Note: the PDK is modified. The flow below ran on ASAP7 with modified .lib files, in which the cells' delays, pin capacitances and power were randomly rescaled. The results are therefore not those of the original ASAP7. The other PDK files (.lef, .gds, wire RC) are unchanged.

### src/rtl/line_buffer_bank_ctrl_if.sv
// ---------------------------------------------------------------------------
// line_buffer_bank_ctrl_if
// Purpose : groups the pixel-in handshake, bank write strobes, the read
//           command handshake and the status flags of the line-buffer bank
//           controller into one bundle.
// Signals :
//   start         frame start request (sampled by the controller in IDLE)
//   in_valid      source has a pixel
//   in_ready      controller accepts a pixel
//   wr_en         one-hot bank write strobe
//   wr_addr       write column
//   rd_cmd_valid  read command available
//   rd_cmd_ready  downstream accepts the read command
//   rd_en         window bank mask, qualified by read fire
//   rd_addr       read column
//   rd_base_bank  bank holding the oldest (top) window row
//   busy          controller is inside a frame
//   frame_done    one-cycle end-of-frame pulse
// Modports: master = controller side, slave = source / window-stage side.
// ---------------------------------------------------------------------------
interface line_buffer_bank_ctrl_if #(
    parameter int NUM_BANKS = 4,
    parameter int ADDR_SIZE = 4,
    parameter int BANK_W    = 2
);
    logic                 start;
    logic                 in_valid;
    logic                 in_ready;
    logic [NUM_BANKS-1:0] wr_en;
    logic [ADDR_SIZE-1:0] wr_addr;
    logic                 rd_cmd_valid;
    logic                 rd_cmd_ready;
    logic [NUM_BANKS-1:0] rd_en;
    logic [ADDR_SIZE-1:0] rd_addr;
    logic [BANK_W-1:0]    rd_base_bank;
    logic                 busy;
    logic                 frame_done;

    modport master (
        input  start, in_valid, rd_cmd_ready,
        output in_ready, wr_en, wr_addr, rd_cmd_valid, rd_en, rd_addr,
               rd_base_bank, busy, frame_done
    );

    modport slave (
        output start, in_valid, rd_cmd_ready,
        input  in_ready, wr_en, wr_addr, rd_cmd_valid, rd_en, rd_addr,
               rd_base_bank, busy, frame_done
    );
endinterface

### src/rtl/line_buffer_bank_ctrl.sv
// ---------------------------------------------------------------------------
// line_buffer_bank_ctrl
// Purpose : rotates NUM_BANKS single-row line-buffer banks. Incoming pixels
//           are written row by row (row r -> bank r mod NUM_BANKS) while
//           KERNEL_SIZE-row read commands are issued to the window/MAC stage
//           for rows that are already complete. Writes never overtake the
//           oldest bank still inside the read window.
// Ports   :
//   clk   rising-edge clock
//   rst   synchronous, active-low reset
//   bus   line_buffer_bank_ctrl_if.master (handshakes, strobes, status)
// Parameter constraints: 2 <= KERNEL_SIZE <= IMAGE_H,
//   NUM_BANKS >= KERNEL_SIZE+1, widths as $clog2 of their ranges.
// ---------------------------------------------------------------------------
module line_buffer_bank_ctrl #(
    parameter int IMAGE_W     = 16,
    parameter int IMAGE_H     = 16,
    parameter int KERNEL_SIZE = 3,
    parameter int NUM_BANKS   = 4,
    parameter int ADDR_SIZE   = 4,
    parameter int ROW_W       = 5,
    parameter int BANK_W      = 2
) (
    input  logic clk,
    input  logic rst,
    line_buffer_bank_ctrl_if.master bus
);

    typedef enum logic [2:0] {
        IDLE   = 3'd0,
        FILL   = 3'd1,
        STREAM = 3'd2,
        DRAIN  = 3'd3,
        DONE   = 3'd4
    } state_t;

    // Row comparisons are done in a widened domain so rd_row+NUM_BANKS and
    // rd_row+KERNEL_SIZE cannot overflow.
    localparam int CMP_W = ROW_W + BANK_W + 2;
    localparam logic [CMP_W-1:0]     IMG_H_C    = CMP_W'(IMAGE_H);
    localparam logic [CMP_W-1:0]     KSZ_C      = CMP_W'(KERNEL_SIZE);
    localparam logic [CMP_W-1:0]     NB_C       = CMP_W'(NUM_BANKS);
    localparam logic [CMP_W-1:0]     LAST_RD_C  = CMP_W'(IMAGE_H - KERNEL_SIZE);
    localparam logic [CMP_W-1:0]     RD_END_C   = CMP_W'(IMAGE_H - KERNEL_SIZE + 1);
    localparam logic [ADDR_SIZE-1:0] COL_LAST   = ADDR_SIZE'(IMAGE_W - 1);
    localparam logic [BANK_W-1:0]    BANK_LAST  = BANK_W'(NUM_BANKS - 1);
    localparam logic [BANK_W:0]      NB_B       = (BANK_W+1)'(NUM_BANKS);
    localparam logic [BANK_W:0]      KSZ_B      = (BANK_W+1)'(KERNEL_SIZE);

    state_t               state;
    state_t               state_nxt;
    logic [ADDR_SIZE-1:0] wr_col;
    logic [ADDR_SIZE-1:0] rd_col;
    logic [ROW_W-1:0]     wr_row;
    logic [ROW_W-1:0]     rd_row;
    // Bank indices track row mod NUM_BANKS incrementally instead of dividing.
    logic [BANK_W-1:0]    wr_bank;
    logic [BANK_W-1:0]    rd_bank;

    logic [CMP_W-1:0]     wr_row_x;
    logic [CMP_W-1:0]     rd_row_x;
    logic                 in_ready;
    logic                 rd_cmd_valid;
    logic                 wfire;
    logic                 rfire;

    assign wr_row_x = CMP_W'(wr_row);
    assign rd_row_x = CMP_W'(rd_row);

    // Write side stalls once it would reach the bank holding the top window row.
    assign in_ready = ((state == FILL) || (state == STREAM)) &&
                      (wr_row_x < IMG_H_C) &&
                      (wr_row_x < rd_row_x + NB_C);

    // A window may be read only when all KERNEL_SIZE of its rows are written.
    assign rd_cmd_valid = ((state == STREAM) || (state == DRAIN)) &&
                          (rd_row_x + KSZ_C <= wr_row_x) &&
                          (rd_row_x <= LAST_RD_C);

    assign wfire = in_ready && bus.in_valid;
    assign rfire = rd_cmd_valid && bus.rd_cmd_ready;

    always_ff @(posedge clk) begin
        if (!rst) begin
            state <= IDLE;
        end else begin
            state <= state_nxt;
        end
    end

    always_comb begin
        state_nxt = state;
        case (state)
            IDLE:    if (bus.start)               state_nxt = FILL;
            FILL:    if (wr_row_x >= KSZ_C)       state_nxt = STREAM;
            STREAM:  if (wr_row_x >= IMG_H_C)     state_nxt = DRAIN;
            DRAIN:   if (rd_row_x >= RD_END_C)    state_nxt = DONE;
            DONE:                                 state_nxt = IDLE;
            default:                              state_nxt = IDLE;
        endcase
    end

    // Counters: column wraps advance the row and its bank; DONE clears
    // everything so IDLE always starts from row 0 / bank 0 / column 0.
    always_ff @(posedge clk) begin
        if (!rst || (state == DONE)) begin
            wr_col  <= '0;
            wr_row  <= '0;
            wr_bank <= '0;
            rd_col  <= '0;
            rd_row  <= '0;
            rd_bank <= '0;
        end else begin
            if (wfire) begin
                if (wr_col == COL_LAST) begin
                    wr_col  <= '0;
                    wr_row  <= wr_row + ROW_W'(1);
                    wr_bank <= (wr_bank == BANK_LAST) ? '0 : wr_bank + BANK_W'(1);
                end else begin
                    wr_col <= wr_col + ADDR_SIZE'(1);
                end
            end
            if (rfire) begin
                if (rd_col == COL_LAST) begin
                    rd_col  <= '0;
                    rd_row  <= rd_row + ROW_W'(1);
                    rd_bank <= (rd_bank == BANK_LAST) ? '0 : rd_bank + BANK_W'(1);
                end else begin
                    rd_col <= rd_col + ADDR_SIZE'(1);
                end
            end
        end
    end

    // Strobes: wr_en is one-hot on the write bank; rd_en selects the
    // KERNEL_SIZE banks starting at rd_bank, wrapping past the last bank.
    always_comb begin
        logic [BANK_W:0] bx;
        logic [BANK_W:0] base;
        logic [BANK_W:0] off;
        bus.wr_en = '0;
        bus.rd_en = '0;
        bx   = '0;
        off  = '0;
        base = (BANK_W+1)'(rd_bank);
        for (int b = 0; b < NUM_BANKS; b++) begin
            bx            = (BANK_W+1)'(b);
            off           = (bx >= base) ? (bx - base) : (bx + NB_B - base);
            bus.wr_en[b]  = wfire && (wr_bank == BANK_W'(b));
            bus.rd_en[b]  = rfire && (off < KSZ_B);
        end
    end

    assign bus.in_ready     = in_ready;
    assign bus.wr_addr      = wr_col;
    assign bus.rd_cmd_valid = rd_cmd_valid;
    assign bus.rd_addr      = rd_col;
    assign bus.rd_base_bank = rd_bank;
    assign bus.busy         = (state != IDLE);
    assign bus.frame_done   = (state == DONE);

endmodule

### src/flat_wrapper.sv
// flat-port wrapper written by rule: the top's interface ports become plain ports
module line_buffer_bank_ctrl_flat 
#(
    parameter int IMAGE_W     = 16,
    parameter int IMAGE_H     = 16,
    parameter int KERNEL_SIZE = 3,
    parameter int NUM_BANKS   = 4,
    parameter int ADDR_SIZE   = 4,
    parameter int ROW_W       = 5,
    parameter int BANK_W      = 2
)
  (clk, rst, bus_start, bus_in_valid, bus_rd_cmd_ready, bus_in_ready, bus_wr_en, bus_wr_addr, bus_rd_cmd_valid, bus_rd_en, bus_rd_addr, bus_rd_base_bank, bus_busy, bus_frame_done);
  line_buffer_bank_ctrl_if #(.NUM_BANKS(NUM_BANKS), .ADDR_SIZE(ADDR_SIZE), .BANK_W(BANK_W)) bus_i ();
  input  logic clk;
  input  logic rst;
  input wire logic [$bits(bus_i.start)-1:0] bus_start;
  input wire logic [$bits(bus_i.in_valid)-1:0] bus_in_valid;
  input wire logic [$bits(bus_i.rd_cmd_ready)-1:0] bus_rd_cmd_ready;
  output wire logic [$bits(bus_i.in_ready)-1:0] bus_in_ready;
  output wire logic [$bits(bus_i.wr_en)-1:0] bus_wr_en;
  output wire logic [$bits(bus_i.wr_addr)-1:0] bus_wr_addr;
  output wire logic [$bits(bus_i.rd_cmd_valid)-1:0] bus_rd_cmd_valid;
  output wire logic [$bits(bus_i.rd_en)-1:0] bus_rd_en;
  output wire logic [$bits(bus_i.rd_addr)-1:0] bus_rd_addr;
  output wire logic [$bits(bus_i.rd_base_bank)-1:0] bus_rd_base_bank;
  output wire logic [$bits(bus_i.busy)-1:0] bus_busy;
  output wire logic [$bits(bus_i.frame_done)-1:0] bus_frame_done;
  assign bus_i.start = bus_start;
  assign bus_i.in_valid = bus_in_valid;
  assign bus_i.rd_cmd_ready = bus_rd_cmd_ready;
  assign bus_in_ready = bus_i.in_ready;
  assign bus_wr_en = bus_i.wr_en;
  assign bus_wr_addr = bus_i.wr_addr;
  assign bus_rd_cmd_valid = bus_i.rd_cmd_valid;
  assign bus_rd_en = bus_i.rd_en;
  assign bus_rd_addr = bus_i.rd_addr;
  assign bus_rd_base_bank = bus_i.rd_base_bank;
  assign bus_busy = bus_i.busy;
  assign bus_frame_done = bus_i.frame_done;
  line_buffer_bank_ctrl #(.IMAGE_W(IMAGE_W), .IMAGE_H(IMAGE_H), .KERNEL_SIZE(KERNEL_SIZE), .NUM_BANKS(NUM_BANKS), .ADDR_SIZE(ADDR_SIZE), .ROW_W(ROW_W), .BANK_W(BANK_W)) u_core (.clk(clk), .rst(rst), .bus(bus_i));
endmodule
### config.mk
export PLATFORM = asap7
export DESIGN_NAME = line_buffer_bank_ctrl_flat
export DESIGN_NICKNAME = d
export VERILOG_FILES = /design/src/rtl/line_buffer_bank_ctrl_if.sv /design/src/rtl/line_buffer_bank_ctrl.sv /design/src/flat_wrapper.sv
export SDC_FILE = /design/constraint.sdc
export NUM_CORES = 1
export LEC_CHECK = 0
export ABC_AREA = 1
export BC_NLDM_LIB_FILES = /design/modified/asap7sc7p5t_AO_RVT_FF_nldm_211120.lib /design/modified/asap7sc7p5t_INVBUF_RVT_FF_nldm_220122.lib /design/modified/asap7sc7p5t_OA_RVT_FF_nldm_211120.lib /design/modified/asap7sc7p5t_SIMPLE_RVT_FF_nldm_211120.lib /design/modified/asap7sc7p5t_SEQ_RVT_FF_nldm_220123.lib
export BUFFER_PORTS_ARGS = -buffer_cell BUFx2_ASAP7_75t_R
export CORE_MARGIN = 2
export CORE_UTILIZATION = 45
export CORNER = BC
export CTS_BUF_LIST = BUFx4_ASAP7_75t_R
export CTS_CLUSTER_SIZE = 20
export DETAILED_ROUTE_END_ITERATION = 10
export MAX_ROUTING_LAYER = M5
export PLACE_DENSITY = 0.66
export SYNTH_ARGS = -nofsm -noshare
export SYNTH_HDL_FRONTEND = slang
export SYNTH_SLANG_ARGS = --single-unit
export TNS_END_PERCENT = 100
### constraint.sdc
# times in ps, capacitances in fF
create_clock -name clk -period 260 [get_ports clk]
set_clock_uncertainty 5 [all_clocks]
set_input_delay 26 -clock clk [delete_from_list [all_inputs] [get_ports clk]]
set_output_delay 26 -clock clk [all_outputs]
set_load 5 [all_outputs]
### asap7_excerpts/config.mk
# Some lines of asap7/config.mk
# The design's config.mk overrides what is set with ?=.
export DONT_USE_CELLS          = *x1p*_ASAP7* *xp*_ASAP7*
export DONT_USE_CELLS          += SDF* ICG*
export PLACE_DENSITY ?= 0.60
export MIN_ROUTING_LAYER       ?= M2
export MIN_CLK_ROUTING_LAYER   ?= M4
export MAX_ROUTING_LAYER       ?= M7
### asap7_excerpts/tech.lef
# Some lines of asap7/lef/asap7_tech_1x_201209.lef
LAYER M1
  TYPE ROUTING ;
  DIRECTION VERTICAL ;
  PITCH 0.036 ;
  WIDTH 0.018 ;
END M1
LAYER M2
  TYPE ROUTING ;
  DIRECTION HORIZONTAL ;
  WIDTH 0.018 ;
  PITCH 0.045 0.036 ;
END M2
LAYER M3
  TYPE ROUTING ;
  DIRECTION VERTICAL ;
  PITCH 0.036 ;
  WIDTH 0.018 ;
END M3
LAYER M4
  TYPE ROUTING ;
  DIRECTION HORIZONTAL ;
  PITCH 0.048 ;
  WIDTH 0.024 ;
END M4
LAYER M5
  TYPE ROUTING ;
  DIRECTION VERTICAL ;
  PITCH 0.048 ;
  WIDTH 0.024 ;
END M5
LAYER M6
  TYPE ROUTING ;
  DIRECTION HORIZONTAL ;
  PITCH 0.064 ;
  WIDTH 0.032 ;
END M6
LAYER M7
  TYPE ROUTING ;
  DIRECTION VERTICAL ;
  PITCH 0.064 ;
  WIDTH 0.032 ;
  TYPE ROUTING ;
  DIRECTION VERTICAL ;
END M7
# Some lines of asap7/lef/asap7sc7p5t_28_R_1x_220121a.lef
SITE asap7sc7p5t
  CLASS CORE ;
  SIZE 0.054 BY 0.270 ;
END asap7sc7p5t
### asap7_excerpts/setRC.tcl
# Some lines of asap7/setRC.tcl
# Resistance in kohm and capacitance in fF, per um of wire. Final timing uses extracted values instead.
set_layer_rc -layer M2 -resistance 4.62311E-02 -capacitance 1.84542E-01
set_layer_rc -layer M3 -resistance 3.63251E-02 -capacitance 1.53955E-01
set_layer_rc -layer M4 -resistance 2.03083E-02 -capacitance 1.89434E-01
set_layer_rc -layer M5 -resistance 1.93005E-02 -capacitance 1.71593E-01
set_layer_rc -layer M6 -resistance 1.18619E-02 -capacitance 1.76146E-01
set_layer_rc -layer M7 -resistance 1.25311E-02 -capacitance 1.47030E-01
set_wire_rc -signal -resistance 3.23151E-02 -capacitance 1.73323E-01
set_wire_rc -clock -resistance 5.13971E-02 -capacitance 1.44549E-01
### asap7_excerpts/modified/cells.lib
/* modified .lib (not the original values) */
/* An excerpt, not the whole library; the values are the modified ones that the flow read. It holds,
   for a selection of cell families, the type with the most total area after synthesis (run 1). It
   also covers part of the worst setup path after layout (run 1). Delay tables are given for some
   arcs of that path, cut to the rows and columns near its slews and loads. Of an arc's conditions,
   only those that set its delay on the path are kept. The other tables are samples, cut to their
   first index points. All files have the units and conditions of the first. Other cells, attributes
   and tables are omitted. */
/* /design/modified/asap7sc7p5t_AO_RVT_FF_nldm_211120.lib (modified) */
library (asap7sc7p5t_AO_RVT_FF_nldm_211120) {
  delay_model : table_lookup;
  capacitive_load_unit (1,ff);
  leakage_power_unit : "1pW";
  time_unit : "1ps";
  voltage_unit : "1V";
  nom_voltage : 0.77;
  lu_table_template (delay_template_7x7_x1) {
    variable_1 : input_net_transition;
    variable_2 : total_output_net_capacitance;
  }
  power_lut_template (power_template_7x7_x1) {
    variable_1 : input_transition_time;
    variable_2 : total_output_net_capacitance;
  }
  cell (AO21x1_ASAP7_75t_R) {
    area : 0.08748;
    pin (Y) {
      direction : output;
      function : "(A1 * A2) + (B)";
      timing () {
        related_pin : "B";
        timing_sense : positive_unate;
        timing_type : combinational;
        when : "(!A1 * A2)";
        cell_rise (delay_template_7x7_x1) {
          index_1 ("10, 20, 40");
          index_2 ("0.72, 1.44");
          values ( \
            "11.1219, 13.1021", \
            "13.1161, 15.1373", \
            "15.7872, 17.8172" \
          );
        }
      }
    }
    pin (A1) {
      direction : input;
      capacitance : 0.78741;
    }
    pin (A2) {
      direction : input;
      capacitance : 0.8054;
    }
    pin (B) {
      direction : input;
      capacitance : 0.805768;
    }
  }
  cell (AOI21x1_ASAP7_75t_R) {
    area : 0.11664;
    leakage_power () {
      value : 153.506;
    }
    pin (Y) {
      direction : output;
      function : "(!A1 * !B) + (!A2 * !B)";
      internal_power () {
        related_pin : "B";
        when : "(!A1 * !A2)";
        rise_power (power_template_7x7_x1) {
          index_1 ("5, 10, 20");
          index_2 ("0.36, 0.72");
          values ( \
            "0.61712, 0.626206", \
            "0.606735, 0.611775", \
            "0.6148, 0.616603" \
          );
        }
      }
    }
    pin (A1) {
      direction : input;
      capacitance : 1.57453;
    }
    pin (A2) {
      direction : input;
      capacitance : 1.38401;
    }
    pin (B) {
      direction : input;
      capacitance : 1.57686;
    }
  }
}
/* /design/modified/asap7sc7p5t_INVBUF_RVT_FF_nldm_220122.lib (modified) */
library (asap7sc7p5t_INVBUF_RVT_FF_nldm_211120) {
  lu_table_template (delay_template_7x7_x1) {
    variable_1 : input_net_transition;
    variable_2 : total_output_net_capacitance;
  }
  cell (BUFx2_ASAP7_75t_R) {
    area : 0.0729;
    leakage_power () {
      value : 121.77;
    }
    pin (Y) {
      direction : output;
      function : "A";
      timing () {
        related_pin : "A";
        timing_sense : positive_unate;
        timing_type : combinational;
        cell_fall (delay_template_7x7_x1) {
          index_1 ("5, 10");
          index_2 ("2.88, 5.76, 11.52");
          values ( \
            "13.5768, 16.8963, 22.9358", \
            "15.0032, 18.2972, 24.3349" \
          );
        }
      }
    }
    pin (A) {
      direction : input;
      capacitance : 0.698221;
    }
  }
  cell (INVx1_ASAP7_75t_R) {
    area : 0.04374;
    leakage_power () {
      value : 65.8847;
    }
    pin (Y) {
      direction : output;
      function : "!A";
    }
    pin (A) {
      direction : input;
      capacitance : 0.587996;
    }
  }
  cell (INVx5_ASAP7_75t_R) {
    area : 0.10206;
    pin (Y) {
      direction : output;
      function : "!A";
      timing () {
        related_pin : "A";
        timing_sense : negative_unate;
        timing_type : combinational;
        cell_fall (delay_template_7x7_x1) {
          index_1 ("10, 20, 40");
          index_2 ("2.88, 5.76");
          values ( \
            "5.61034, 7.52363", \
            "6.9931, 9.56082", \
            "8.69265, 12.1331" \
          );
        }
      }
    }
    pin (A) {
      direction : input;
      capacitance : 2.77644;
    }
  }
}
/* /design/modified/asap7sc7p5t_OA_RVT_FF_nldm_211120.lib (modified) */
library (asap7sc7p5t_OA_RVT_FF_nldm_211120) {
  lu_table_template (delay_template_7x7_x1) {
    variable_1 : input_net_transition;
    variable_2 : total_output_net_capacitance;
  }
  cell (OAI21x1_ASAP7_75t_R) {
    area : 0.11664;
    leakage_power () {
      value : 202.38;
    }
    pin (Y) {
      direction : output;
      function : "(!A1 * !A2) + (!B)";
      timing () {
        related_pin : "B";
        timing_sense : negative_unate;
        timing_type : combinational;
        when : "(!A1 * A2)";
        cell_fall (delay_template_7x7_x1) {
          index_1 ("10, 20");
          index_2 ("0.72, 1.44");
          values ( \
            "7.62843, 9.1799", \
            "9.47654, 11.5041" \
          );
        }
      }
    }
    pin (A1) {
      direction : input;
      capacitance : 1.06572;
    }
    pin (A2) {
      direction : input;
      capacitance : 0.927871;
    }
    pin (B) {
      direction : input;
      capacitance : 1.18585;
    }
  }
}
/* /design/modified/asap7sc7p5t_SIMPLE_RVT_FF_nldm_211120.lib (modified) */
library (asap7sc7p5t_SIMPLE_RVT_FF_nldm_250407) {
  lu_table_template (delay_template_7x7) {
    variable_1 : input_net_transition;
    variable_2 : total_output_net_capacitance;
  }
  power_lut_template (power_template_7x7) {
    variable_1 : input_transition_time;
    variable_2 : total_output_net_capacitance;
  }
  cell (AND3x1_ASAP7_75t_R) {
    area : 0.08748;
    cell_leakage_power : 132.189;
    leakage_power () {
      value : 132.189;
    }
    pin (Y) {
      direction : output;
      function : "(A * B * C)";
      timing () {
        related_pin : "A";
        timing_sense : positive_unate;
        timing_type : combinational;
        cell_rise (delay_template_7x7) {
          index_1 ("5, 10, 20");
          index_2 ("0.72, 1.44");
          values ( \
            "15.2327, 17.7084", \
            "16.4471, 18.909", \
            "18.8543, 21.3291" \
          );
        }
      }
    }
    pin (A) {
      direction : input;
      capacitance : 0.640256;
    }
    pin (B) {
      direction : input;
      capacitance : 0.600198;
    }
    pin (C) {
      direction : input;
      capacitance : 0.632509;
    }
  }
  cell (MAJx2_ASAP7_75t_R) {
    area : 0.13122;
    cell_leakage_power : 334.929;
    leakage_power () {
      value : 334.929;
    }
    pin (Y) {
      direction : output;
      function : "(A * B) + (A * C) + (B * C)";
      timing () {
        related_pin : "A";
        timing_sense : positive_unate;
        timing_type : combinational;
        cell_rise (delay_template_7x7) {
          index_1 ("5, 10, 20");
          index_2 ("1.44, 2.88, 5.76");
          values ( \
            "11.2197, 12.9555, 15.925", \
            "12.1948, 13.928, 16.8902", \
            "14.1237, 15.8517, 18.8071" \
          );
        }
      }
    }
    pin (A) {
      direction : input;
      capacitance : 0.580878;
    }
    pin (B) {
      direction : input;
      capacitance : 1.10062;
    }
    pin (C) {
      direction : input;
      capacitance : 0.947813;
    }
  }
  cell (NAND2x1_ASAP7_75t_R) {
    area : 0.08748;
    cell_leakage_power : 135.092;
    leakage_power () {
      value : 135.092;
    }
    pin (Y) {
      direction : output;
      function : "(!A) + (!B)";
      internal_power () {
        related_pin : "B";
        rise_power (power_template_7x7) {
          index_1 ("5, 10, 20");
          index_2 ("0.72, 1.44");
          values ( \
            "0.471365, 0.515355", \
            "0.429913, 0.468079", \
            "0.415258, 0.43809" \
          );
        }
      }
    }
    pin (A) {
      direction : input;
      capacitance : 1.39188;
    }
    pin (B) {
      direction : input;
      capacitance : 1.39391;
    }
  }
  cell (NAND2x2_ASAP7_75t_R) {
    area : 0.1458;
    pin (Y) {
      direction : output;
      function : "(!A) + (!B)";
      timing () {
        related_pin : "A";
        timing_sense : negative_unate;
        timing_type : combinational;
        cell_rise (delay_template_7x7) {
          index_1 ("10, 20, 40");
          index_2 ("1.44, 2.88, 5.76, 11.52, 23.04");
          values ( \
            "7.10495, 8.64766, 11.6431, 17.5133, 29.1484", \
            "9.29115, 11.1377, 14.2628, 20.1514, 31.809", \
            "12.4468, 14.8217, 18.8969, 25.4729, 37.1488" \
          );
        }
      }
    }
    pin (A) {
      direction : input;
      capacitance : 2.70783;
    }
    pin (B) {
      direction : input;
      capacitance : 2.86607;
    }
  }
  cell (NOR2x1_ASAP7_75t_R) {
    area : 0.08748;
    cell_leakage_power : 105.508;
    leakage_power () {
      value : 105.508;
    }
    pin (Y) {
      direction : output;
      function : "(!A * !B)";
      timing () {
        related_pin : "A";
        timing_sense : negative_unate;
        timing_type : combinational;
        cell_rise (delay_template_7x7) {
          index_1 ("5, 10");
          index_2 ("0.72, 1.44, 2.88");
          values ( \
            "7.68816, 9.82867, 14.0152", \
            "9.06912, 11.278, 15.4855" \
          );
        }
      }
    }
    pin (A) {
      direction : input;
      capacitance : 1.06765;
    }
    pin (B) {
      direction : input;
      capacitance : 1.08211;
    }
  }
  cell (OR2x2_ASAP7_75t_R) {
    area : 0.08748;
    pin (Y) {
      direction : output;
      function : "(A) + (B)";
      timing () {
        related_pin : "A";
        timing_sense : positive_unate;
        timing_type : combinational;
        cell_fall (delay_template_7x7) {
          index_1 ("10, 20");
          index_2 ("1.44, 2.88");
          values ( \
            "10.3275, 11.7515", \
            "11.6238, 13.0483" \
          );
        }
      }
    }
    pin (A) {
      direction : input;
      capacitance : 0.740614;
    }
    pin (B) {
      direction : input;
      capacitance : 0.737934;
    }
  }
  cell (OR4x1_ASAP7_75t_R) {
    area : 0.10206;
    cell_leakage_power : 100.386;
    leakage_power () {
      value : 100.386;
    }
    pin (Y) {
      direction : output;
      function : "(A) + (B) + (C) + (D)";
    }
    pin (A) {
      direction : input;
      capacitance : 0.84744;
    }
    pin (B) {
      direction : input;
      capacitance : 0.791602;
    }
    pin (C) {
      direction : input;
      capacitance : 0.789911;
    }
    pin (D) {
      direction : input;
      capacitance : 0.813271;
    }
  }
  cell (XOR2x2_ASAP7_75t_R) {
    area : 0.16038;
    cell_leakage_power : 233.426;
    leakage_power () {
      value : 233.426;
    }
    pin (Y) {
      direction : output;
      function : "(A * !B) + (!A * B)";
      timing () {
        related_pin : "A";
        timing_sense : non_unate;
        timing_type : combinational;
        cell_rise (delay_template_7x7) {
          index_1 ("5, 10");
          index_2 ("1.44, 2.88, 5.76");
          values ( \
            "21.3585, 23.7489, 27.8181", \
            "22.7152, 25.1094, 29.1778" \
          );
        }
      }
    }
    pin (A) {
      direction : input;
      capacitance : 1.12528;
    }
    pin (B) {
      direction : input;
      capacitance : 1.22237;
    }
  }
}
/* /design/modified/asap7sc7p5t_SEQ_RVT_FF_nldm_220123.lib (modified) */
library (asap7sc7p5t_SEQ_RVT_FF_nldm_220123) {
  lu_table_template (delay_template_7x7) {
    variable_1 : input_net_transition;
    variable_2 : total_output_net_capacitance;
  }
  power_lut_template (passive_power_template_7x1) {
    variable_1 : input_transition_time;
  }
  cell (DFFHQNx1_ASAP7_75t_R) {
    area : 0.2916;
    leakage_power () {
      value : 271.256;
    }
    pin (QN) {
      direction : output;
      function : "IQN";
    }
    pin (CLK) {
      direction : input;
      capacitance : 0.495909;
      internal_power () {
        when : "(!D * !QN)";
        fall_power (passive_power_template_7x1) {
          index_1 ("5, 10, 20");
          values ( \
            "0.846728, 0.839893, 0.83381" \
          );
        }
      }
    }
    pin (D) {
      direction : input;
      capacitance : 0.590282;
    }
    ff (IQN,IQNN) {
      clocked_on : "CLK";
      next_state : "!D";
    }
  }
  cell (DFFHQNx2_ASAP7_75t_R) {
    area : 0.30618;
    pin (QN) {
      direction : output;
      function : "IQN";
      timing () {
        related_pin : "CLK";
        timing_sense : non_unate;
        timing_type : rising_edge;
        cell_fall (delay_template_7x7) {
          index_1 ("10, 20");
          index_2 ("2.88, 5.76");
          values ( \
            "49.6357, 56.7467", \
            "52.6152, 59.7255" \
          );
        }
      }
    }
    pin (CLK) {
      direction : input;
      capacitance : 0.495861;
    }
    pin (D) {
      direction : input;
      capacitance : 0.590475;
    }
    ff (IQN,IQNN) {
      clocked_on : "CLK";
      next_state : "!D";
    }
  }
}
Results with the modified .lib:
# ---- Cells and area after synthesis (run 1), for the excerpt's cell types
# lib_cell n total_area_um2
set synth_cell_usage {}
lappend synth_cell_usage {DFFHQNx1 25 7.290}
lappend synth_cell_usage {NAND2x1 45 3.937}
lappend synth_cell_usage {AOI21x1 27 3.149}
lappend synth_cell_usage {OR4x1 16 1.633}
lappend synth_cell_usage {INVx1 37 1.618}
lappend synth_cell_usage {XOR2x2 8 1.283}
lappend synth_cell_usage {AO21x1 11 0.962}
lappend synth_cell_usage {OAI21x1 8 0.933}
lappend synth_cell_usage {NOR2x1 6 0.525}
lappend synth_cell_usage {BUFx2 7 0.510}
lappend synth_cell_usage {NAND2x2 3 0.437}
lappend synth_cell_usage {OR2x2 5 0.437}
lappend synth_cell_usage {MAJx2 1 0.131}
lappend synth_cell_usage {INVx5 1 0.102}
lappend synth_cell_usage {AND3x1 1 0.087}
lappend synth_cell_usage {{other types (13)} 38 4.214}
lappend synth_cell_usage {{all cells} 239 27.250}

# ---- Worst setup path after layout (run 1), arc by arc
# Extracted parasitics: loads include the wires, and delays are computed at the effective capacitance, not at the whole load.
dict set report layout_path_start {
  kind {reg2out}
  launch_clk_at_ps 35.7
}
# lib_cell pins edge_in_out input_wire_delay_ps in_slew_ps fanout load_fF arc_delay_ps out_arrival_ps
set layout_path_arcs {}
lappend layout_path_arcs {DFFHQNx2 {CLK to QN} {rise to fall} 0.0 18.3 3 4.84 56.7 92.4}
lappend layout_path_arcs {NAND2x2 {A to Y} {fall to rise} 0.6 30.2 4 8.75 19.5 112.5}
lappend layout_path_arcs {INVx5 {A to Y} {rise to fall} 1.0 27.4 2 2.82 7.5 121.0}
lappend layout_path_arcs {OAI21x1 {A1 to Y} {fall to rise} 0.1 9.2 1 1.31 10.2 131.3}
lappend layout_path_arcs {OAI21x1 {B to Y} {rise to fall} 0.1 13.5 1 0.85 8.6 140.0}
lappend layout_path_arcs {OR2x2 {A to Y} {fall to fall} 0.1 10.5 1 0.99 9.9 150.0}
lappend layout_path_arcs {OAI21x1 {A2 to Y} {fall to rise} 0.0 4.0 2 4.26 16.0 166.1}
lappend layout_path_arcs {INVx6 {A to Y} {rise to fall} 0.3 29.8 2 3.54 8.2 174.6}
lappend layout_path_arcs {NAND2x2 {A to Y} {fall to rise} 0.3 10.1 6 5.50 11.2 186.1}
lappend layout_path_arcs {AO21x1 {B to Y} {rise to rise} 0.6 16.9 1 1.26 13.9 200.7}
lappend layout_path_arcs {INVx2 {A to Y} {rise to fall} 0.1 10.7 1 0.71 4.9 205.6}
lappend layout_path_arcs {BUFx2 {A to Y} {fall to fall} 0.0 5.0 1 5.30 16.0 221.6}
dict set report layout_path_end {
  arrival_time_ps 222.3
  required_time_ps 229.0
  path_slack_ps 6.7
}

Results with the modified .lib:
==> results of run 1 <==
[cells in the final DEF, fill, tap and decap left out, types with 9 or more instances in the layout]
| cell | instances |
|---|---|
| NAND2x1_ASAP7_75t_R | 45 |
| INVx1_ASAP7_75t_R | 37 |
| AOI21x1_ASAP7_75t_R | 27 |
| BUFx2_ASAP7_75t_R | 27 |
| BUFx3_ASAP7_75t_R | 19 |
| DFFHQNx1_ASAP7_75t_R | 19 |
| OR4x1_ASAP7_75t_R | 16 |
| AO21x1_ASAP7_75t_R | 11 |
| OR5x1_ASAP7_75t_R | 11 |
| INVx2_ASAP7_75t_R | 9 |
[repair_timing]
| item | in CTS | in global routing |
|---|---|---|
| hold buffers | 1 | 0 |
| endpoints found under the hold margin | 2 | 0 |
| cloned | 0 | 0 |
| endpoints found under the setup margin | 4 | 7 |
| setup buffers | 2 | 8 |
| resized for setup | 4 | 2 |
| pin swaps | 0 | 2 |
[state kept, by name (all words and copies together), names as in the netlist]
name and count:
u_core.rd_row 5, u_core.bus.rd_addr 4, u_core.wr_bank 2, u_core.bus.wr_addr 4
u_core.state 3, u_core.bus.rd_base_bank 2, u_core.wr_row 5
[tightest hold or removal path: stages]
cell and delay, ps:
BUFx2_ASAP7_75t_R 9, BUFx2_ASAP7_75t_R 12, AND3x1_ASAP7_75t_R 11
[cell families (layout without fill, tap and decap cells)]
| kind of cell | after synthesis | count (layout) |
|---|---|---|
| buf+inv | 58 | 99 |
| compound gates | 48 | 48 |
| simple gates | 94 | 94 |
| flops | 25 | 25 |
| fa+ha+maj | 1 | 1 |
| xor+xnor | 13 | 13 |
[stage by stage]
stage                     utilization, %  std cells  hold WS (ps)  cell area, um^2  setup WS, ps
final                              55.17        336         3.683            32.21         6.688
after global routing               55.17        336         2.841            32.21         1.499
after CTS                          53.92        328         3.754            31.48        0.2890
after detailed placement           52.75        321         33.66            30.79         33.03
after global placement             52.75        321         33.57            30.79         35.51
after floorplan                        -        239         19.67            27.25         22.04
[final timing paths]
kind / end / cells past startpoint
max: bus_rd_en[3] / 11
min reg2reg: u_core.rd_row[4] / 1
max reg2reg: u_core.rd_row[2] / 11
min: u_core.state[0] / 3
[routing by layer]
layer	wire length (um)	vias to the layer above	part of all wire, %
M7	0	-	0
M2	199	1085	40
M1	-	862	-
M6	0	0	0
M4	22	26	4.4
M3	249	60	50
M5	28	0	5.6
[where the power goes]
group          switching (W)  total [W]  internal, W
registers         0.00000997   0.000196     0.000186
clock network      0.0000466  0.0000885    0.0000419
logic               0.000159   0.000280     0.000121
total               0.000215   0.000565     0.000350
[final cells by class]
class	count	share of cell area (%)
multi-input cells	156	51.97
flip-flops and latches	25	22.91
clock inverters	1	0.2263
inverters	49	7.605
clock buffers	3	0.9507
well taps	56	5.070
repair buffers	46	11.27
==> results.md, run 1 <==
Global routing:
- The fraction of M4 tracks used by global routing is 1.104%.
- The M2 usage in global routing is 9.910%.
- The first global-routing pass estimated about 840 um of wire.
- Entering global routing, the biggest net connects 23 pins.
- The via count of the first global-routing pass is 1,901.
- Across every metal layer, demand over resource in global routing totals under 10%.
- The residual overflow from global routing is 0.
- M2 is the most crowded layer.
- The M3 track demand over resource in global routing is 9.159%.

Setup path:
- The critical path contains buffers and inverters numbering 4 combined.
- The critical path is of the flip-flop to output pin type.
- The arrival time of the worst setup path is 222 ps.
- The worst register-to-register path has a setup slack of 43 ps.
- Traced cell by cell, the critical path runs through NAND2x2 > INVx5 > OAI21x1 > OAI21x1 > OR2x2 > OAI21x1 > INVx6 > NAND2x2 > AO21x1 > INVx2 > BUFx2.
- The critical path's slowest cell is DFFHQNx2_ASAP7_75t_R.
- The critical path's top delay family is flip-flops.
- On the worst path, the slowest cell contributes a delay of 57 ps.
- The peak fanout along the critical path is 6.
- The critical path capture point type is an output pin.
- The worst setup path is launched from a flip-flop.
- The data required time at the worst endpoint is 229 ps.
- The source of the worst register-to-register timing path is u_core.rd_row[1].
- The worst setup path startpoint is u_core.rd_row[1].
- The cell repeated most along the worst path is OAI21x1_ASAP7_75t_R.

STA:
- For the pin with the worst max-slew slack, the measured transition is approximately 90 ps.
- Setup total negative slack on the finished layout was measured at 0 ps.
- The count of pins over their slew limit is 0.
- The clock period minus final worst setup slack is between 200 and 300 ps.
- The number of endpoints with negative hold slack in the final report is 0.
- For this run, the top clock speed supported by timing is 3.948 GHz.
- The relative slew slack is between 70% and 80%.
- The final-report setup violation count is 0.
- The portion of the clock cycle consumed by the worst path in the final layout is 97.43%.
- Setup repair after global routing left no endpoint under its margin.

Status:
- The run finished with clean final reports.

Floorplan:
- The region available for standard cell placement spans 58.38 um^2.
- The chip height is between 10 and 15 um.
- The initial core utilization is 46.68%.
- The number of ports placed on the die boundary is 27.
- The site row count is 28.
- The die covers 138.8 um^2.
- The die outline width is 11.78 um.

Routing:
- Using the TritonRoute via totals, the vias-per-cell ratio works out to 6.051.
- The initial detailed-routing violation count is 58.
- The total wire length is 499 um.
- The residual antenna-violating net count after detailed routing is 0.
- Before antenna repair, the detailed router went through 2 iterations.
- The total via count in the routed design is 2,033.
- For this run, design rule violations remaining after detail routing come to 0.
- The wire length per cell after detailed routing is 1.485 um.

Pwr:
- The power after layout is around 0.00056 W.
- For this design the ratio of total power to cell area is 17,540 nW/um^2.
- The worst-case vdd ir drop is ~3.8 mV.
- The leakage power total is 37.93 nW.

Finish:
- The layout cell share with drive strength beyond 1 is 32.50%.
- 0 antenna diodes ended up in the layout.
- The area of the multi-input gates is 16.74 um^2.
- The sequential cells in the finished layout cover a total of 7.377 um^2.
- Fill cells in the final layout number 351.
- The number of nets at the end of the flow is 286.
- The relative area change from synthesis to final layout is 18.19%.

Yosys:
- The yosys synthesis warning count is 1.
- The share of the Yosys chip area taken by registers is a little over a quarter.
- The top-area cell type share of the netlist area is 26.75%.
- The fraction of the mapped netlist area in simple logic gates is 33.87%.
- Synthesis produced a netlist with a net count of between 200 and 250.
- The synthesized design contains 25 register bits.
- The synthesized netlist occupies a cell area of 27.25 um^2.
- The dominant cell by count in the synthesized netlist is NAND2x1_ASAP7_75t_R.
- The number of distinct library cell variants in the gate-level netlist after synthesis is 28.
- The share of the synthesized area in compound gates (AO/OA/AOI/OAI) is 19.37%.
- In the post-synthesis netlist, the biggest area contributors are DFFHQNx1_ASAP7_75t_R 27%, NAND2x1_ASAP7_75t_R 14%, AOI21x1_ASAP7_75t_R 12%, OR4x1_ASAP7_75t_R 6.0%, INVx1_ASAP7_75t_R 5.9%.
- The most used flip-flop cell after synthesis is DFFHQNx1_ASAP7_75t_R.
- Of the total synthesized cell area, the portion taken by full adders, half adders and majority gates is 0.4815%.
- After Yosys synthesis, XOR and XNOR cells account for approximately 7.7% of the synthesized area.
- In the synthesized netlist, the number of instances is 239.
- Counting flops with an async set or reset pin after synthesis yields a share of 0%.
- The mean area per synthesized cell is 0.1140 um^2.
- Summed over all instances, the cell type with the most area after synthesis is DFFHQNx1_ASAP7_75t_R.
- The combinational family with the most area after synthesis is simple AND/OR/NAND/NOR gates.
- Sorting the synthesized cells by how often they occur yields 45 x NAND2x1_ASAP7_75t_R, 37 x INVx1_ASAP7_75t_R, 27 x AOI21x1_ASAP7_75t_R.

Clocking:
- In this run the number of H-tree levels came out at 1.
- The clock drives 25 sinks.
- Counting the buffers created by CTS gives 3.
- The buffer type at the clock tree root is BUFx4_ASAP7_75t_R.
- The clock-pin slew on the worst setup and hold paths is about 18 ps.
- The maximum count of clock buffers along a single path is 2.
- The clock reaches the later pin of the worst-skew pair after 36 ps.
- The TritonCTS clock tree is done.

Placement:
- The congestion estimate from routability-driven global placement came to 0.5712.
- The HPWL after detailed placement is 384.8 um.
- The number of buffers inserted by port buffering is 26.

Hold path:
- In this run the most critical hold path is launched from rst.
- The tightest min-delay check is of the input pin to flip-flop type.

Flow run:
- The number of max-capacitance violations reported is 0.
(Power assumes the default switching activity.)
==> run 2, diff against run 1 <==
--- a/config.mk
+++ b/config.mk
@@ -15,7 +15,7 @@
 export CTS_CLUSTER_SIZE = 20
 export DETAILED_ROUTE_END_ITERATION = 10
 export MAX_ROUTING_LAYER = M5
-export PLACE_DENSITY = 0.66
+export PLACE_DENSITY = 0.68
 export SYNTH_ARGS = -nofsm -noshare
 export SYNTH_HDL_FRONTEND = slang
 export SYNTH_SLANG_ARGS = --single-unit
==> constraint.sdc (replaced) <==
# times in ps, capacitances in fF
create_clock -name clk -period 225 [get_ports clk]
set_clock_uncertainty 5 [all_clocks]
set_input_delay 22.5 -clock clk [delete_from_list [all_inputs] [get_ports clk]]
set_output_delay 22.5 -clock clk [all_outputs]
set_load 5 [all_outputs]
Results with the modified .lib:
==> results.md, run 2 (synthesis results as in run 1) <==
Finish:
- In the final layout, the registers with the most flip-flops are u_core.rd_row: 5 flops, u_core.wr_row: 5 flops.
- The relative area change from synthesis to final layout is 22.95%.
- The final cell utilization of the core is 57.39%.
- In the layout the commonest cells are 45 x NAND2x1_ASAP7_75t_R, 32 x INVx1_ASAP7_75t_R, 29 x BUFx3_ASAP7_75t_R.
- The number of nets at the end of the flow is 294.
- Leaving out fill and tap cells, the most frequent cell in the layout is NAND2x1_ASAP7_75t_R.
- The fill cell instance count of the final layout is around 350.
- Summing all flip-flop and latch instances after layout gives around 7.3 um^2.
- The area of the multi-input gates is 16.75 um^2.
- The post-route netlist has a little over a third of its cells at a drive strength greater than 1.
- 0 antenna diodes ended up in the layout.
- The count of cells in the finished layout, fillers not included, comes to 344.

Setup path:
- The startpoint identified for the worst register-to-register timing path is u_core.rd_row[2].
- The critical path capture point type is an output pin.
- The number of cells on the worst reg-to-reg path is 9.
- In this run the worst path has a maximum fanout of 5.
- The critical path is of the flip-flop to output pin type.
- The critical path startpoint category is a flip-flop.
- Across all register-to-register paths, the minimum setup slack is 11 ps.
- The capture point of the worst reg-to-reg path is u_core.wr_row[2].
- The arrival time of the worst setup path is about 220 ps.
- The data required time at the worst endpoint is 198 ps.

Pwr:
- Dividing total power by cell area gives a power density of 20,470 nW/um^2.
- IR analysis of the VDD net gives a maximum drop of ~4.6 mV.
- For this design the static power due to leakage is 40.62 nW.

Floorplan:
- For this design the top-level I/O count stands at 27.
- The die area is 138.8 um^2.
- Once the floorplan was initialized, standard cells occupied 46.68% of the core.
- The initialized floorplan defines 28 standard-cell rows.
- The die is 11.78 um wide.
- The chip height is 11.78 um.
- The region available for standard cell placement spans about 60 um^2.

Routing:
- The initial detailed-routing violation count is 59.
- The routed via count divided by cell count is 5.930.
- The total via count in the routed design is 2,040.
- In the routed design, unresolved DRC markers number 0.
- The wire length per cell after detailed routing is 1.442 um.
- The residual antenna-violating net count after detailed routing is 0.
- The first detailed-routing pass took 3 iterations.
- The total wire length is 496 um.

Placement:
- Summed over all nets, the half-perimeter wirelength after detailed placement is 386.7 um.
- The routability congestion estimate is 0.5679.
- In this run, placement finished with an instance count of around 330.
- The post-placement setup slack is roughly 5 ps.
- Input and output buffers added on the ports amount to 26.

STA:
- Based on the critical path, the design can be clocked at up to 4.094 GHz.
- For the pin with the worst max-slew slack, the measured transition is 91.78 ps.
- The number of endpoints with negative hold slack in the final report was 0.
- The count of pins over their slew limit came to 0.
- Setup violations remaining at the end of the flow were counted as 8.
- In this run the tightest slew margin relative to its limit is 71.32%.
- Counting I/O delays and the setup requirement, the final critical path takes between 200 and 250 ps.
- Dividing the final minimum period by the clock period gives 108.5%.
- Setup total negative slack on the finished layout was measured at -108.1 ps.
- Setup repair after global routing could not meet its margin everywhere.
- The setup slack of the critical path after layout is -19.23 ps.

Global routing:
- Global routing used 6.032% of the available tracks.
- The residual overflow from global routing is 0.
- The pin count of the biggest net entering global routing is 23.
- The via count of the first global-routing pass is 1,991.
- The global-route wire length before repair is 867 um.

Clocking:
- The sink count of the clock tree is 25.
- The later-pin clock latency in the skew report is 35 ps.
- Buffers inserted during clock tree synthesis total 3.
- The cell sitting at the root of the clock tree is a BUFx4_ASAP7_75t_R.
- The depth of the CTS H-tree is 1.
- TritonCTS built the clock tree.
- The maximum count of clock buffers along a single path is 2.
- The clock-pin slew on the worst setup and hold paths is 17 ps.

Hold path:
- The worst hold path endpoint is u_core.bus.wr_addr[2].
- The worst hold path depth is 4.
- The start point of the worst hold path is bus_in_valid.
- The tightest min-delay check is of the input pin to flip-flop type.

Status:
- The run finished, with violations left.
- The checks that failed: negative setup slack.

Flow run:
- Across the run, the number of max-cap violations was 0.
[run 2: changes by cell type in the layout (fill, tap and decap cells not counted), sizes merged]
cell  previous run  this run
BUF             49        57
[run 2: worst max-delay path by stage]
stage,start,to,slack [ps]
4_1_cts,u_core.rd_row[1],bus_rd_en[1],-20
6_report,u_core.rd_row[1],bus_rd_en[0],-19
3_5_place_dp,u_core.rd_row[1],bus_rd_en[1],5
2_1_floorplan,u_core.rd_row[0],bus_rd_en[1],-4
5_1_grt,u_core.rd_row[1],bus_rd_en[0],-27
3_3_place_gp,u_core.rd_row[1],bus_rd_en[3],6
[run 2: layout make-up]
cell class                 instances  share of cell area (%)
clock buffer                       3                  0.9138
clock inverter                     1                  0.1305
multi-input combinational        156                   50.00
tap                               56                   4.874
sequential                        25                   21.93
timing repair buffer              54                   14.53
inverter                          49                   7.615
[run 2: routing by layer]
layer	global-route usage (%)	vias to the layer above	share of wire, %	wire length [um]
M7	-	-	0	0
M6	-	0	0	0
M5	2.060	0	5.2	26
M4	0.8713	26	3.8	19
M3	9.514	66	50	250
M2	9.977	1072	40	199
M1	-	876	-	-
[run 2: repair_timing]
| item | 4_1_cts | 5_1_grt |
|---|---|---|
| setup buffers | 6 | 6 |
| hold buffers | 1 | 0 |
| endpoints found under the setup margin | 10 | 10 |
| endpoints found under the hold margin | 2 | 0 |
| gates cloned | 0 | 0 |
| gates resized for setup | 17 | 8 |
| pin swaps | 6 | 8 |
[run 2: worst max-delay path, stage by stage (launching register included)]
cell and delay [ps]:
DFFHQNx2_ASAP7_75t_R 58, NAND2x2_ASAP7_75t_R 19, INVx5_ASAP7_75t_R 7, OAI21x1_ASAP7_75t_R 10, OAI21x1_ASAP7_75t_R 8, OR2x2_ASAP7_75t_R 10, OAI21x1_ASAP7_75t_R 16, INVx6_ASAP7_75t_R 8
NAND2x2_ASAP7_75t_R 9, AO21x1_ASAP7_75t_R 13, INVx2_ASAP7_75t_R 6, BUFx6f_ASAP7_75t_R 12
[run 2: report_power, final]
group / internal (W) / total (W) / switching, W
logic: 0.000170 / 0.000360 / 0.000190
clock network: 0.0000461 / 0.0000973 / 0.0000511
registers: 0.000217 / 0.000228 / 0.0000111
total: 0.000433 / 0.000686 / 0.000252
[run 2: through the flow]
| stage | hold WS (ps) | instance area, um^2 | power [W] |
|---|---|---|---|
| after CTS | 0.5062 | 32.78 | 0.0006685 |
| final | 2.848 | 33.50 | 0.0006858 |
| after global routing | 2.027 | 33.50 | 0.0007083 |
| after global placement | 30.56 | 31.41 | 0.0005673 |
| after detailed placement | 30.39 | 31.41 | 0.0005700 |
| after floorplan | 16.17 | 27.28 | 0.0005050 |
==> run 3, diff against run 2 <==
--- a/config.mk
+++ b/config.mk
@@ -9,13 +9,13 @@
 export BC_NLDM_LIB_FILES = /design/modified/asap7sc7p5t_AO_RVT_FF_nldm_211120.lib /design/modified/asap7sc7p5t_INVBUF_RVT_FF_nldm_220122.lib /design/modified/asap7sc7p5t_OA_RVT_FF_nldm_211120.lib /design/modified/asap7sc7p5t_SIMPLE_RVT_FF_nldm_211120.lib /design/modified/asap7sc7p5t_SEQ_RVT_FF_nldm_220123.lib
 export BUFFER_PORTS_ARGS = -buffer_cell BUFx2_ASAP7_75t_R
 export CORE_MARGIN = 2
-export CORE_UTILIZATION = 45
+export CORE_UTILIZATION = 40
 export CORNER = BC
 export CTS_BUF_LIST = BUFx4_ASAP7_75t_R
 export CTS_CLUSTER_SIZE = 20
 export DETAILED_ROUTE_END_ITERATION = 10
 export MAX_ROUTING_LAYER = M5
-export PLACE_DENSITY = 0.68
+export PLACE_DENSITY = 0.62
 export SYNTH_ARGS = -nofsm -noshare
 export SYNTH_HDL_FRONTEND = slang
 export SYNTH_SLANG_ARGS = --single-unit
Results with the modified .lib:
==> results.md, run 3 (synthesis results as in run 1) <==
Setup path:
- The worst setup path is launched from a flip-flop.
- The critical path in this run is classified as flip-flop to output pin.
- Of all nets on the critical path, the largest fanout is 5.
- STA puts the critical path data required time at 198 ps.
- The cell family contributing the most delay on the critical path is buffers and inverters.
- The arrival time of the worst setup path is 214 ps.
- The signal on the critical path passes through BUFx3 > NAND2x2 > AOI21x1 > OAI21x1 > INVx2 > OAI21x1 > INVx6 > NAND2x2 > AO21x1 > INVx2 > BUFx6f.
- The critical path's largest stage delay is about 53 ps.
- The critical path's slowest cell is DFFHQNx1_ASAP7_75t_R.
- The worst setup path is captured at an output pin.
- Together, buffers and inverters on the worst path number 5.

Finish:
- The number of nets at the end of the flow is 291.
- The final antenna diode count is 0.
- The non-filler instance count after layout is ~340.
- Of the cells placed in the final design, the portion with a size suffix greater than 1 is 34.39%.
- The library cell used most frequently in the layout, excluding fill and tap cells, is NAND2x1_ASAP7_75t_R.
- The largest registers in the layout are u_core.rd_row: 5 flops, u_core.wr_row: 5 flops.
- The top cell types in the final layout, fill and taps aside, are 44 x NAND2x1_ASAP7_75t_R, 36 x INVx1_ASAP7_75t_R, 27 x AOI21x1_ASAP7_75t_R.
- Relative to the synthesized area, the layout overhead comes to 21.56%.
- The fill cell instance count of the final layout is 373.

Clocking:
- The sink count of the clock tree is 25.
- The tree is rooted in a BUFx4_ASAP7_75t_R.
- TritonCTS built the clock tree.
- In this run the number of H-tree levels came out at 1.
- The later-pin clock latency in the skew report is 35 ps.
- The clock-pin slew on the worst setup and hold paths is roughly 17 ps.
- The clock passes through at most 2 buffers.
- The clock buffer count from CTS is 3.

STA:
- In this run the tightest slew margin relative to its limit is between 70% and 80%.
- Hold is met by approximately 3.0 ps.
- Setup violations remaining at the end of the flow were counted as 9.
- At the pin with the least slew margin, the transition time is 89.68 ps.
- The top achievable clock speed is between 4 and 5 GHz.
- For the final routed database, the setup TNS stands at -113.8 ps.
- The worst path in the final design needs a cycle of 241.5 ps, including I/O delays and setup.
- The number of endpoints with negative hold slack in the final report was 0.
- Setup repair after global routing could not meet its margin everywhere.
- Of the available clock period, the critical path in the final layout requires 107.3%.
- The count of pins over their slew limit is 0.
- After layout, the worst setup slack is -16.53 ps.

Global routing:
- The global-route wire length before repair is between 800 and 900 um.
- The via count of the first global-routing pass came to between 1,500 and 2,000.
- Entering global routing, the biggest net connects 23 pins.
- The all-layer global routing usage is 5.447%.
- Summed over all layers, the global routing overflow is 0.

Routing:
- The detail route stage leaves a number of antenna-violating nets equal to 0.
- After detailed routing, the number of remaining DRC violations is 0.
- The total length of routed M3 wires is between 200 and 250 um.
- The routed via count divided by cell count is between 5 and 6.
- The wire length on M4 is 20 um.
- The total iterations of the first detailed-routing run is 2.
- The wire length on M2 is ~200 um.
- The total wire length is 497 um.
- The total via count in the routed design is 2,025.
- The detailed router finished its first iteration with 22 violations.
- After detailed routing, the average wire length per cell comes to 1.449 um.

Hold path:
- The min-delay analysis places its worst path in the category input pin to flip-flop.

Placement:
- Timing analysis after detailed placement gives a worst setup slack of 18.53 ps.
- The routability congestion estimate is around 0.57.
- Detailed placement ended at an HPWL of 393 um.
- The number of buffers inserted by port buffering is 26.
- Including well taps, the total number of placed cells is 330.

Status:
- The checks that failed: negative setup slack.
- The flow ran to the end, but the final reports show violations.

Floorplan:
- The area inside the core boundary is 63.85 um^2.
- The die area is 150.1 um^2.
- The number of ports placed on the die boundary is 27.
- The die outline width is 12.25 um.
- From bottom edge to top edge, the die measures 12.25 um.
- For this configuration, the core starts out at a cell density of around 43%.
- The floorplan has 29 rows.

Pwr:
- The worst-case vdd ir drop is between 6 and 7 mV.
- In this run the power density over the cells is 19,750 nW/um^2.
- Summed over all cells, the static leakage comes to 39.57 nW.

Flow run:
- The number of max-capacitance violations reported is 0.
==> run 3: worst paths after layout <==
check | from | slack (ps) | cells after the start | to
worst max-delay path | u_core.rd_row[1] | -17 | 11 | bus_rd_en[1]
worst min-delay path | bus_in_valid | 3 | 4 | u_core.bus.wr_addr[3]
worst min register to register | u_core.rd_row[3] | 43 | 1 | u_core.rd_row[3]
worst max register to register | u_core.rd_row[1] | 12 | 11 | u_core.rd_row[2]
==> run 3: layout make-up <==
cell class              count  area [um^2]  share of cell area [%]
inverters                  49        2.479                   7.482
multi-input cells         156        16.87                   50.92
flip-flops and latches     25        7.348                   22.18
well taps                  58        1.691                   5.106
repair buffers             51        4.389                   13.25
clock inverters             1      0.04374                  0.1320
clock buffers               3       0.3062                  0.9243
==> run 3: stage by stage <==
step	area, um^2	power, W	util, %
after global routing	33.13	0.0006751	51.88
after global placement	31.49	0.0005583	49.33
final	33.13	0.0006541	51.88
after detailed placement	31.49	0.0005601	49.33
after floorplan	27.28	0.0005050	-
after CTS	32.73	0.0006541	51.27
==> run 3: routing by layer <==
layer	vias up	global-route usage (%)	part of all wire, %
M5	0	1.826	5.2
M1	870	-	-
M6	0	-	0
M4	27	0.6904	4.0
M2	1067	8.850	40
M3	61	8.790	50
M7	-	-	0
==> run 3: worst min-delay path: stages <==
cell                 delay, ps
BUFx2_ASAP7_75t_R           10
NAND2x1_ASAP7_75t_R          9
NAND2x1_ASAP7_75t_R          8
AOI21x1_ASAP7_75t_R          6
==> run 3: repair_timing <==
action / 4_1_cts / 5_1_grt
endpoints found under the hold margin: 2 / 0
setup buffers: 4 / 4
setup endpoints to repair: 9 / 9
pin swaps: 4 / 5
resized for setup: 14 / 2
hold buffers: 1 / 0
==> run 3: report_power, final <==
group,internal [W],switching (W),total (W)
Sequential,0.000217,0.0000111,0.000228
Combinational,0.000143,0.000185,0.000329
Clock,0.0000462,0.0000514,0.0000975
